## src/rtl/t_ff_seq_ctrl.sv

```systemverilog
// Command sequencer for a bank of toggle flip-flops: counts up/down N steps, loads or clears
// the bank by driving per-cell T inputs computed from the live q outputs.
module t_ff_seq_ctrl #(
  parameter int unsigned WIDTH = 4,
  parameter int unsigned CW    = 8
) (
  input  logic             clk,
  input  logic             reset,
  input  logic             start,
  input  logic [1:0]       cmd,
  input  logic [CW-1:0]    steps,
  input  logic [WIDTH-1:0] load_val,
  input  logic             abort,
  input  logic [WIDTH-1:0] q_vec,
  output logic [WIDTH-1:0] t_vec,
  output logic             busy,
  output logic             done,
  output logic             wrap
);

  localparam logic [1:0] CMD_UP    = 2'd0;
  localparam logic [1:0] CMD_DOWN  = 2'd1;
  localparam logic [1:0] CMD_LOAD  = 2'd2;
  localparam logic [1:0] CMD_CLEAR = 2'd3;

  typedef enum logic [1:0] {
    S_IDLE  = 2'd0,
    S_RUN   = 2'd1,
    S_APPLY = 2'd2,
    S_DONE  = 2'd3
  } state_e;

  state_e           state_q, state_d;
  logic [CW-1:0]    cnt_q, cnt_d;
  logic [1:0]       cmd_q, cmd_d;
  logic [WIDTH-1:0] load_val_q, load_val_d;

  logic [WIDTH-1:0] up_mask;
  logic [WIDTH-1:0] dn_mask;
  logic [WIDTH-1:0] target;

  // Ripple-carry / ripple-borrow toggle masks from the live bank value.
  always_comb begin
    up_mask    = '0;
    dn_mask    = '0;
    up_mask[0] = 1'b1;
    dn_mask[0] = 1'b1;
    for (int i = 1; i < WIDTH; i++) begin
      up_mask[i] = up_mask[i-1] & q_vec[i-1];
      dn_mask[i] = dn_mask[i-1] & ~q_vec[i-1];
    end
  end

  assign target = (cmd_q == CMD_LOAD) ? load_val_q : '0;

  always_ff @(posedge clk or negedge reset) begin
    if (!reset) begin
      state_q    <= S_IDLE;
      cnt_q      <= '0;
      cmd_q      <= CMD_UP;
      load_val_q <= '0;
    end else begin
      state_q    <= state_d;
      cnt_q      <= cnt_d;
      cmd_q      <= cmd_d;
      load_val_q <= load_val_d;
    end
  end

  always_comb begin
    state_d    = state_q;
    cnt_d      = cnt_q;
    cmd_d      = cmd_q;
    load_val_d = load_val_q;
    t_vec      = '0;
    wrap       = 1'b0;
    busy       = 1'b0;
    done       = 1'b0;

    unique case (state_q)
      S_IDLE: begin
        // abort beats a simultaneous start
        if (start && !abort) begin
          cmd_d      = cmd;
          cnt_d      = steps;
          load_val_d = load_val;
          if (cmd == CMD_UP || cmd == CMD_DOWN) begin
            state_d = (steps == '0) ? S_DONE : S_RUN;
          end else begin
            state_d = S_APPLY;
          end
        end
      end

      S_RUN: begin
        busy = 1'b1;
        wrap = (cmd_q == CMD_UP) ? (&q_vec) : ~(|q_vec);
        if (abort) begin
          state_d = S_IDLE;
        end else begin
          t_vec = (cmd_q == CMD_UP) ? up_mask : dn_mask;
          cnt_d = cnt_q - CW'(1);
          if (cnt_q == CW'(1)) begin
            state_d = S_DONE;
          end
        end
      end

      S_APPLY: begin
        busy = 1'b1;
        if (abort) begin
          state_d = S_IDLE;
        end else begin
          t_vec   = q_vec ^ target;
          state_d = S_DONE;
        end
      end

      S_DONE: begin
        done    = 1'b1;
        state_d = S_IDLE;
      end

      default: state_d = S_IDLE;
    endcase
  end

  // CMD_DOWN and CMD_CLEAR are decoded implicitly above; keep them referenced for readability.
  logic unused_codes;
  assign unused_codes = (CMD_DOWN != CMD_CLEAR);

endmodule

```

## config.mk

```make
export PLATFORM = asap7
export DESIGN_NAME = t_ff_seq_ctrl
export DESIGN_NICKNAME = d
export VERILOG_FILES = /design/src/rtl/t_ff_seq_ctrl.sv
export SDC_FILE = /design/constraint.sdc
export NUM_CORES = 1
export LEC_CHECK = 0
export BUFFER_PORTS_ARGS = -buffer_cell BUFx4_ASAP7_75t_R
export CAP_MARGIN = 0
export CORE_AREA = 2 2 9.3 9.5
export CORNER = WC
export CTS_BUF_LIST = BUFx8_ASAP7_75t_R BUFx16f_ASAP7_75t_R
export CTS_CLUSTER_SIZE = 40
export DETAILED_ROUTE_END_ITERATION = 8
export DIE_AREA = 0 0 11.3 11.5
export PLACE_DENSITY_LB_ADDON = 0.05
export SLEW_MARGIN = 15
export SYNTH_ARGS = -nofsm -noshare
export SYNTH_HDL_FRONTEND = slang
export SYNTH_SLANG_ARGS = --single-unit
export TNS_END_PERCENT = 20
```

## constraint.sdc

```tcl
# times in ps, capacitances in fF
create_clock -name clk -period 335 [get_ports clk]
set_clock_uncertainty 15 [all_clocks]
set_input_delay 16.75 -clock clk [delete_from_list [all_inputs] [get_ports clk]]
set_output_delay 16.75 -clock clk [all_outputs]
set_load 3 [all_outputs]
```

==> results.json, run 1 <==
{
  "syn_avg_cell_area_um2": 0.135,
  "endpoint": "t_vec[3]",
  "fp.coreArea_um2": 52.8,
  "end_kind": "primary output",
  "period_needed_ps": 407,
  "htreeDepth": 1,
  "yosysUniqueCellTypes": 32,
  "ys_seq_elements": 16,
  "io_pins": 29,
  "arrival_ps": 375,
  "wl_um": 414,
  "seq_area_frac_synth": 0.342,
  "fp.dieArea_um2": 130,
  "gp_congestion": 0.560,
  "final_cells": 246,
  "synth_top_cell_by_area": "DFFASRHQNx1",
  "hp-class": "in2async",
  "dp_cells": 231,
  "syn_to_final_growth_pct": 37.2,
  "worst_pin_slew_ps": 116,
  "final_core_util": 0.461,
  "vias": 1453,
  "power.leakage_nw": 262,
  "firstDrtPassIters": 4,
  "powerDensity_nw_per_um2": 8640,
  "worst-path-max-fanout": 5,
  "n_antenna_cell": 0,
  "hpwlAfterDp_um": 335,
  "clkTransAtPathRegs_ps": 20,
  "fp-row-count": 27,
  "tns_ps": -349,
  "n_fill_cell": 307,
  "clock_sinks": 16,
  "r2r_end": "cnt_q[7]",
  "clock_latency_ps": 62,
  "yosysWarnings": 1,
  "maxCapViolations": 0,
  "ys_top_cells_by_area": "DFFASRHQNx1, OAI21x1, AO21x1",
  "vias_per_cell": 5.91,
  "max_slew_margin": 0.639,
  "setup_ws_ps": -71.9,
  "worst_ep_required_time_ps": 303,
  "total_power_mw": 0.210,
  "numCtsBuffers": 3,
  "die_w_um": 11.3,
  "ir_worst_vdd_uv": 1840,
  "hold_viol_final": 0,
  "reg2reg_from": "cnt_q[3]",
  "syn_inst": 131,
  "cts_tree": "built",
  "place_ws_ps": -16.4,
  "cp-startpoint": "cmd_q[1]",
  "clock-root-buffer": "BUFx8",
  "final_nets": 216,
  "clock.fmax_mhz": 2460,
  "drtIter0Drc": 42,
  "rr_worst_depth": 4,
  "track_usage": 0.0390,
  "layout-drive-gt1-share": 0.453,
  "initial_core_util": 0.336,
  "grt_pass1_wl_um": 664,
  "grt_pass1_vias": 1383,
  "start_kind": "flip-flop",
  "fin_crit_sh": 1.21,
  "grt_max_degree": 17,
  "setup_viol": 5,
  "yosysTopAreaCellShare": 0.342,
  "rsz0062_at_grt": "yes",
  "cts.path.max_buffers": 2,
  "die_h_um": 11.5,
  "synth_area_um2": 17.7,
  "overflow": 0,
  "outcome": "finished, violations left",
  "slew_violations": 0,
  "violations": "negative setup slack",
  "r2r_slack_ps": 1,
  "ant_nets": 0,
  "port-buffer-count": 28,
  "crit_type": "reg2out",
  "drc": 0,
  "wire_per_inst_um": 1.68
}
cells in the final DEF (no fill, tap or decap):
cell and count:
BUFx4 22, BUFx8 3, OAI21x1 9, AOI22x1 1
AND3x4 1, NAND2x1 3, BUFx2 21, INVx1 14
AND4x1 1, AND4x2 2, XOR2x2 1, INVx2 2
OA211x2 3, AO22x1 1, AO22x2 7, OR3x1 5
BUFx4f 1, OR5x1 1, AND5x1 3, AND2x2 6
AO32x1 6, NOR2x1 9, XNOR2x2 3, TIEHIx1 16
BUFx6f 7, INVx3 1, AND2x4 1, OR4x1 3
OA21x2 2, AO21x1 10, BUFx3 4, XNOR2x1 2
AND3x1 5, DFFASRHQNx1 16
Yosys cell counts, drive strengths merged:
library cell	number
INV	17
OR4	3
AND2	7
AND5	3
AO32	6
OR5	1
AO21	10
OR3	5
AND4	3
OAI21	9
TIEHI	1
OA211	3
OA21	2
BUF	12
NAND2	3
NOR2	9
XNOR2	5
DFFASRHQN	16
AND3	6
AOI22	1
AO22	8
XOR2	1
registers in the layout (all words and copies together), names as in the netlist:
| signal | count |
|---|---|
| state_q | 2 |
| cnt_q | 8 |
| cmd_q | 2 |
| load_val_q | 4 |
stage by stage:
step,area (µm²),hold WS (ps)
finish,24.3,4.88
global route,24.3,8.44
CTS,24.2,8.30
detailed placement,22.6,18.5
global placement,22.6,18.1
floorplan,18.4,-26.5
where the power goes:
group,leakage [nW],internal (mW),switching [mW]
sequential,37.4,0.0590,0.0102
clock,9.90,0.0238,0.0143
combinational,214,0.0561,0.0463
how the worst min path moves through the flow:
| stage | from | to | cells after the start |
|---|---|---|---|
| 2_1_floorplan | reset | cmd_q[0] | 0 |
| 3_3_place_gp | reset | cnt_q[5] | 1 |
| 3_5_place_dp | reset | cnt_q[4] | 1 |
| 4_1_cts | load_val[1] | load_val_q[1] | 3 |
| 5_1_grt | load_val[2] | load_val_q[2] | 3 |
| 6_report | reset | load_val_q[3] | 3 |
cells by family (layout without fill, tap and decap cells):
kind of cell / count (synthesis) / after routing / share of synthesized area
compound gates: 39 / 39 / 0.252
xor+xnor: 6 / 6 / 0.0560
buf+inv: 29 / 75 / 0.130
flops: 16 / 16 / 0.342
other cells: 1 / 16 / 0.00247
simple gates: 40 / 40 / 0.217
layout make-up:
type | count | area (µm²) | share of cell area
clock buffer | 3 | 0.525 | 0.0216
inverter | 17 | 0.802 | 0.0330
multi-input combinational | 85 | 9.37 | 0.386
sequential | 16 | 6.07 | 0.250
tap | 54 | 1.57 | 0.0648
tie | 16 | 0.700 | 0.0288
timing repair buffer | 55 | 5.26 | 0.217
metal layers:
| metal | global-route usage | vias to the layer above | wire length (µm) |
|---|---|---|---|
| M4 | 0.0132 | 19 | 31 |
| M2 | 0.0960 | 789 | 187 |
| M3 | 0.0671 | 81 | 173 |
| M5 | 0.0156 | 0 | 22 |
| M7 | 0 | - | 0 |
| M1 | - | 564 | - |
| M6 | 0 | 0 | 0 |
critical path, cell delays in order (launching register included):
cell and delay, ps:
DFFASRHQNx1 92, BUFx3 41, AO21x1 37, OR3x1 54, NAND2x1 19, AO32x1 41, BUFx6f 30
repair_timing:
item / CTS / global route
endpoints found under the hold margin: 23 / 0
pin swaps: 9 / 8
resized for setup: 10 / 4
setup buffers: 3 / 0
endpoints found under the setup margin: 5 / 18
hold buffers: 9 / 0
Power figures use the tool's default switching activity.
==> run 2: changes to the inputs <==
Settings changed: SETUP_SLACK_MARGIN from default to 15.0.
==> run 2 against run 1 <==
The run still ends with negative setup slack unresolved. Hold slack hardly changed. Global-route usage hardly changed. Critical path depth stayed put. Die area stayed put. Maximum frequency hardly changed. Clock-buffer cell count stayed put. Sequential power hardly changed. Flip-flop and latch count stayed put. Worst setup slack worse by 0.061 ps. Power is 0.79% higher. Via count is 0.48% higher.
==> results.json, run 2 (same netlist as run 1, synthesis figures left out) <==
{
  "clock-root-buffer": "BUFx8",
  "r2r_slack_ps": 4,
  "outcome": "finished, violations left",
  "overflow": 0,
  "cts.path.max_buffers": 2,
  "n_antenna_cell": 0,
  "max_slew_margin": 0.638,
  "clkTransAtPathRegs_ps": 20,
  "drc": 0,
  "wl_um": 415,
  "die_h_um": 11.5,
  "ir_worst_vdd_uv": 1850,
  "port-buffer-count": 28,
  "grt_max_degree": 17,
  "arrival_ps": 375,
  "period_needed_ps": 407,
  "slew_violations": 0,
  "end_kind": "primary output",
  "largest_reg_flops": 8,
  "hold_viol_final": 0,
  "critPathMaxStageDelay_ps": 92,
  "fp.coreArea_um2": 52.8,
  "setup_viol": 5,
  "gp_congestion": 0.560,
  "layout-drive-gt1-share": 0.458,
  "grt_pass1_wl_um": 666,
  "regMostFlops": "cnt_q",
  "grt_pass1_vias": 1396,
  "dp_cells": 231,
  "clock_latency_ps": 62,
  "drtIter0Drc": 41,
  "ant_nets": 0,
  "path_cells": "BUFx3 -> AO21x1 -> OR3x1 -> NAND2x1 -> AO32x1 -> BUFx6f",
  "vias": 1460,
  "crit_type": "reg2out",
  "cts_tree": "built",
  "crit_slowest_cell": "DFFASRHQNx1",
  "clock.fmax_mhz": 2460,
  "hpwlAfterDp_um": 335,
  "powerDensity_nw_per_um2": 8630,
  "die_w_um": 11.3,
  "track_usage": 0.0393,
  "worst_pin_slew_ps": 116,
  "numCtsBuffers": 3,
  "worst-path-max-fanout": 5,
  "maxCapViolations": 0,
  "final_nets": 216,
  "final_core_util": 0.465,
  "violations": "negative setup slack",
  "fin_crit_sh": 1.21,
  "worst_ep_required_time_ps": 303,
  "hp-class": "in2async",
  "initial_core_util": 0.336,
  "power.leakage_nw": 264,
  "top_regs": "cnt_q x8, load_val_q x4",
  "final_cell_mix": "BUFx4, BUFx2, DFFASRHQNx1, TIEHIx1, INVx1",
  "fp-row-count": 27,
  "fp.dieArea_um2": 130,
  "rsz0062_at_grt": "yes",
  "mostFrequentLayoutCell": "BUFx4",
  "vias_per_cell": 5.93,
  "final_cells": 246,
  "syn_to_final_growth_pct": 38.4,
  "clock_sinks": 16,
  "io_pins": 29,
  "setup_ws_ps": -72.0,
  "firstDrtPassIters": 4,
  "n_fill_cell": 306,
  "start_kind": "flip-flop",
  "wire_per_inst_um": 1.69,
  "htreeDepth": 1
}
## run 2: cell count changes in the layout (fill, tap and decap cells not counted)
cell / change
AND5x1: -1
AND5x2: +1
BUFx4f: -1
BUFx6f: +1
## run 2: layout make-up
type | instances | area [µm²] | share of cell area
tap | 54 | 1.57 | 0.0642
timing repair buffer | 55 | 5.29 | 0.216
clock buffer | 3 | 0.525 | 0.0214
sequential | 16 | 6.07 | 0.247
tie | 16 | 0.700 | 0.0286
inverter | 17 | 0.802 | 0.0327
multi-input combinational | 85 | 9.55 | 0.390
## run 2: where the power goes
part           total, mW  internal [mW]  switching, mW
registers         0.0694         0.0590         0.0104
logic              0.104         0.0566         0.0470
clock network     0.0383         0.0238         0.0145
total              0.212          0.139         0.0719
## run 2: path summary, 6_finish.rpt
kind | from | end | cells past startpoint
max reg2reg | state_q[0] | cnt_q[7] | 5
max | cmd_q[1] | t_vec[3] | 6
min in group clk | load_val[3] | load_val_q[3] | 3
min | reset | load_val_q[3] | 3
min reg2reg | cnt_q[5] | cnt_q[5] | 2
max in group asynchronous | reset | cnt_q[4] | 3
## run 2: per-stage QoR
stage          worst slack (ps)  TNS (ps)  instance area [µm²]  hold slack [ps]  total power [mW]
2_1_floorplan             -19.5      -149                 18.4            -26.5             0.145
3_3_place_gp              -14.3     -45.7                 22.6             18.1             0.165
3_5_place_dp              -16.4     -55.7                 22.6             18.5             0.166
4_1_cts                   -70.9      -343                 24.5             8.30             0.212
5_1_grt                   -82.4      -414                 24.5             8.44             0.220
6_report                  -72.0      -350                 24.5             4.84             0.212
## run 2: repair_timing
item | CTS | global route
pin swaps | 21 | 7
setup buffers | 3 | 0
setup endpoints to repair | 20 | 21
gates resized for setup | 15 | 1
hold buffers | 9 | 0
hold endpoints to repair | 23 | 0
## run 2: layer usage
| layer | share of wire | up-vias | track usage | wire length [µm] |
|---|---|---|---|---|
| M7 | 0 | - | 0 | 0 |
| M6 | 0 | 0 | 0 | 0 |
| M5 | 0.053 | 0 | 0.0156 | 22 |
| M4 | 0.067 | 19 | 0.0132 | 28 |
| M3 | 0.42 | 81 | 0.0682 | 174 |
| M2 | 0.46 | 796 | 0.0960 | 189 |
| M1 | - | 564 | - | - |
## run 2: critical path, delay by kind of cell (launching register included)
kind                   cells  cell delay (ps)
flip-flops                 1               92
AO/OA/AOI/OAI              2               78
AND/OR/NAND/NOR            2               72
buffers and inverters      2               70
==> run 3: changes to the inputs <==
--- a/constraint.sdc
+++ b/constraint.sdc
@@ -4,3 +4,3 @@
 set_input_delay 16.75 -clock clk [delete_from_list [all_inputs] [get_ports clk]]
 set_output_delay 16.75 -clock clk [all_outputs]
-set_load 3 [all_outputs]
+set_load 10 [all_outputs]
==> run 3 against run 2 <==
The run still ends with negative setup slack unresolved. Critical endpoint is now t_vec[0]. Clock power fell by 1%. Clock-buffer cell count stayed put. Die area unchanged. Hold slack gained 1.3 ps.
==> results.json, run 3 (same netlist as run 1, synthesis figures left out) <==
{
  "vias_per_cell": 5.79,
  "wl_m2_um": 166,
  "cts_tree": "built",
  "firstDrtPassIters": 3,
  "outcome": "finished, violations left",
  "wire_per_inst_um": 1.61,
  "worst-path-max-fanout": 4,
  "violations": "negative setup slack",
  "worst_pin_slew_ps": 115,
  "initial_core_util": 0.336,
  "worst_ep_required_time_ps": 303,
  "die_w_um": 11.3,
  "htreeDepth": 1,
  "cts.path.max_buffers": 2,
  "slew_violations": 0,
  "die_h_um": 11.5,
  "r2r_slack_ps": 0.7,
  "n_fill_cell": 286,
  "max_slew_margin": 0.642,
  "m4_length_um": 27,
  "final_cell_mix": "BUFx2, BUFx4, DFFASRHQNx1, TIEHIx1, INVx1",
  "final_core_util": 0.482,
  "clock_latency_ps": 62,
  "maxCapViolations": 0,
  "drtIter0Drc": 49,
  "pwr-share-clk": 0.168,
  "clock-root-buffer": "BUFx8",
  "swShare": 0.351,
  "rr_worst_depth": 5,
  "regMostFlops": "cnt_q",
  "wl_um": 407,
  "reg2reg_from": "state_q[0]",
  "multi_input_area_um2": 9.65,
  "grt_max_degree": 17,
  "drc": 0,
  "wl_m3_um": 191,
  "rsz0062_at_grt": "yes",
  "top_regs": "cnt_q x8, load_val_q x4",
  "largest_reg_flops": 8,
  "hold_viol_final": 0,
  "dp_cells": 238,
  "powerDensity_nw_per_um2": 8820,
  "port-buffer-count": 28,
  "grt_pass1_vias": 1389,
  "arrival_ps": 380,
  "cp-startpoint": "cmd_q[1]",
  "final_cells": 253,
  "period_needed_ps": 411,
  "fp-row-count": 27,
  "clock.fmax_mhz": 2430,
  "hpwlAfterDp_um": 328,
  "seqCellArea_um2": 6.07,
  "layout-drive-gt1-share": 0.482,
  "pwr-share-comb": 0.523,
  "critPathMaxStageDelay_ps": 101,
  "crit_type": "reg2out",
  "end_kind": "primary output",
  "ant_nets": 0,
  "fp.coreArea_um2": 52.8,
  "fin_crit_sh": 1.23,
  "grt_pass1_wl_um": 663,
  "clock_sinks": 16,
  "final_nets": 223,
  "overflow": 0,
  "start_kind": "flip-flop",
  "track_usage": 0.0390,
  "n_antenna_cell": 0,
  "tns_ps": -386,
  "clkTransAtPathRegs_ps": 19,
  "fp.dieArea_um2": 130,
  "hp-class": "in2async",
  "gp_congestion": 0.522,
  "ir_worst_vdd_uv": 1710,
  "p_seq_frac": 0.308,
  "crit_slowest_cell": "DFFASRHQNx1",
  "numCtsBuffers": 3,
  "io_pins": 29,
  "intPower_mw": 0.145,
  "path_cells": "BUFx3 -> OR3x1 -> XNOR2x2 -> AO32x1 -> BUFx6f",
  "mostFrequentLayoutCell": "BUFx2",
  "setup_ws_ps": -76.5,
  "setup_viol": 6,
  "syn_to_final_growth_pct": 43.5,
  "power.leakage_nw": 284,
  "hold_ws_ps": 6.15,
  "total_power_mw": 0.224,
  "p_switching_mw": 0.0786,
  "vias": 1466
}
[run 3: cell types whose count changed in the layout (fill, tap and decap cells not counted)]
| cell | previous run | this run |
|---|---|---|
| NOR2x1 | 9 | 7 |
| BUFx6f | 8 | 12 |
| NOR2x2 | 0 | 2 |
| BUFx3 | 4 | 6 |
| BUFx2 | 21 | 23 |
| AO22x1 | 1 | 2 |
| BUFx4 | 22 | 21 |
| AO22x2 | 7 | 6 |
[run 3: layout make-up]
type | instances | area share
flip-flops and latches | 16 | 0.239
tie cells | 16 | 0.0275
multi-input cells | 85 | 0.380
well taps | 54 | 0.0620
repair buffers | 62 | 0.240
inverters | 17 | 0.0316
clock buffers | 3 | 0.0207
[run 3: worst paths after layout]
check                                endpoint
worst max-delay path                 t_vec[0]
worst min-delay path            load_val_q[3]
worst max register to register       cnt_q[7]
worst min register to register       cnt_q[5]
max in group asynchronous            cnt_q[6]
min in group clk                load_val_q[3]
[run 3: worst max-delay path, delay by kind of cell (launching register included)]
| kind | cells | cell delay (ps) |
|---|---|---|
| XOR/XNOR | 1 | 40 |
| AO/OA/AOI/OAI | 1 | 50 |
| AND/OR/NAND/NOR | 1 | 47 |
| buffers and inverters | 2 | 80 |
| flip-flops | 1 | 101 |
[run 3: per-layer routing]
layer	GRT usage	part of all wire
M6	0	0
M5	0.0162	0.054
M7	0	0
M3	0.0724	0.47
M4	0.0154	0.066
M2	0.0873	0.41
[run 3: power by group through the flow]
stage	clock network (mW)	logic, mW	registers (mW)
after floorplan	0	0.0814	0.0718
after global placement	0	0.109	0.0701
after detailed placement	0	0.109	0.0701
after CTS	0.0388	0.117	0.0692
after global routing	0.0404	0.123	0.0702
final	0.0378	0.117	0.0691
[run 3: timing repair]
| action | CTS | global route |
|---|---|---|
| setup buffers | 3 | 0 |
| pin swaps | 16 | 8 |
| gates resized for setup | 18 | 1 |
| hold endpoints to repair | 23 | 0 |
| setup endpoints to repair | 22 | 22 |
| hold buffers | 9 | 0 |
[run 3: metrics by stage]
stage | setup slack, ps | cell area [µm²]
after floorplan | -28.1 | 18.6
after global placement | -20.7 | 23.4
after detailed placement | -21.7 | 23.4
after CTS | -75.2 | 25.4
after global routing | -86.1 | 25.4
final | -76.5 | 25.4
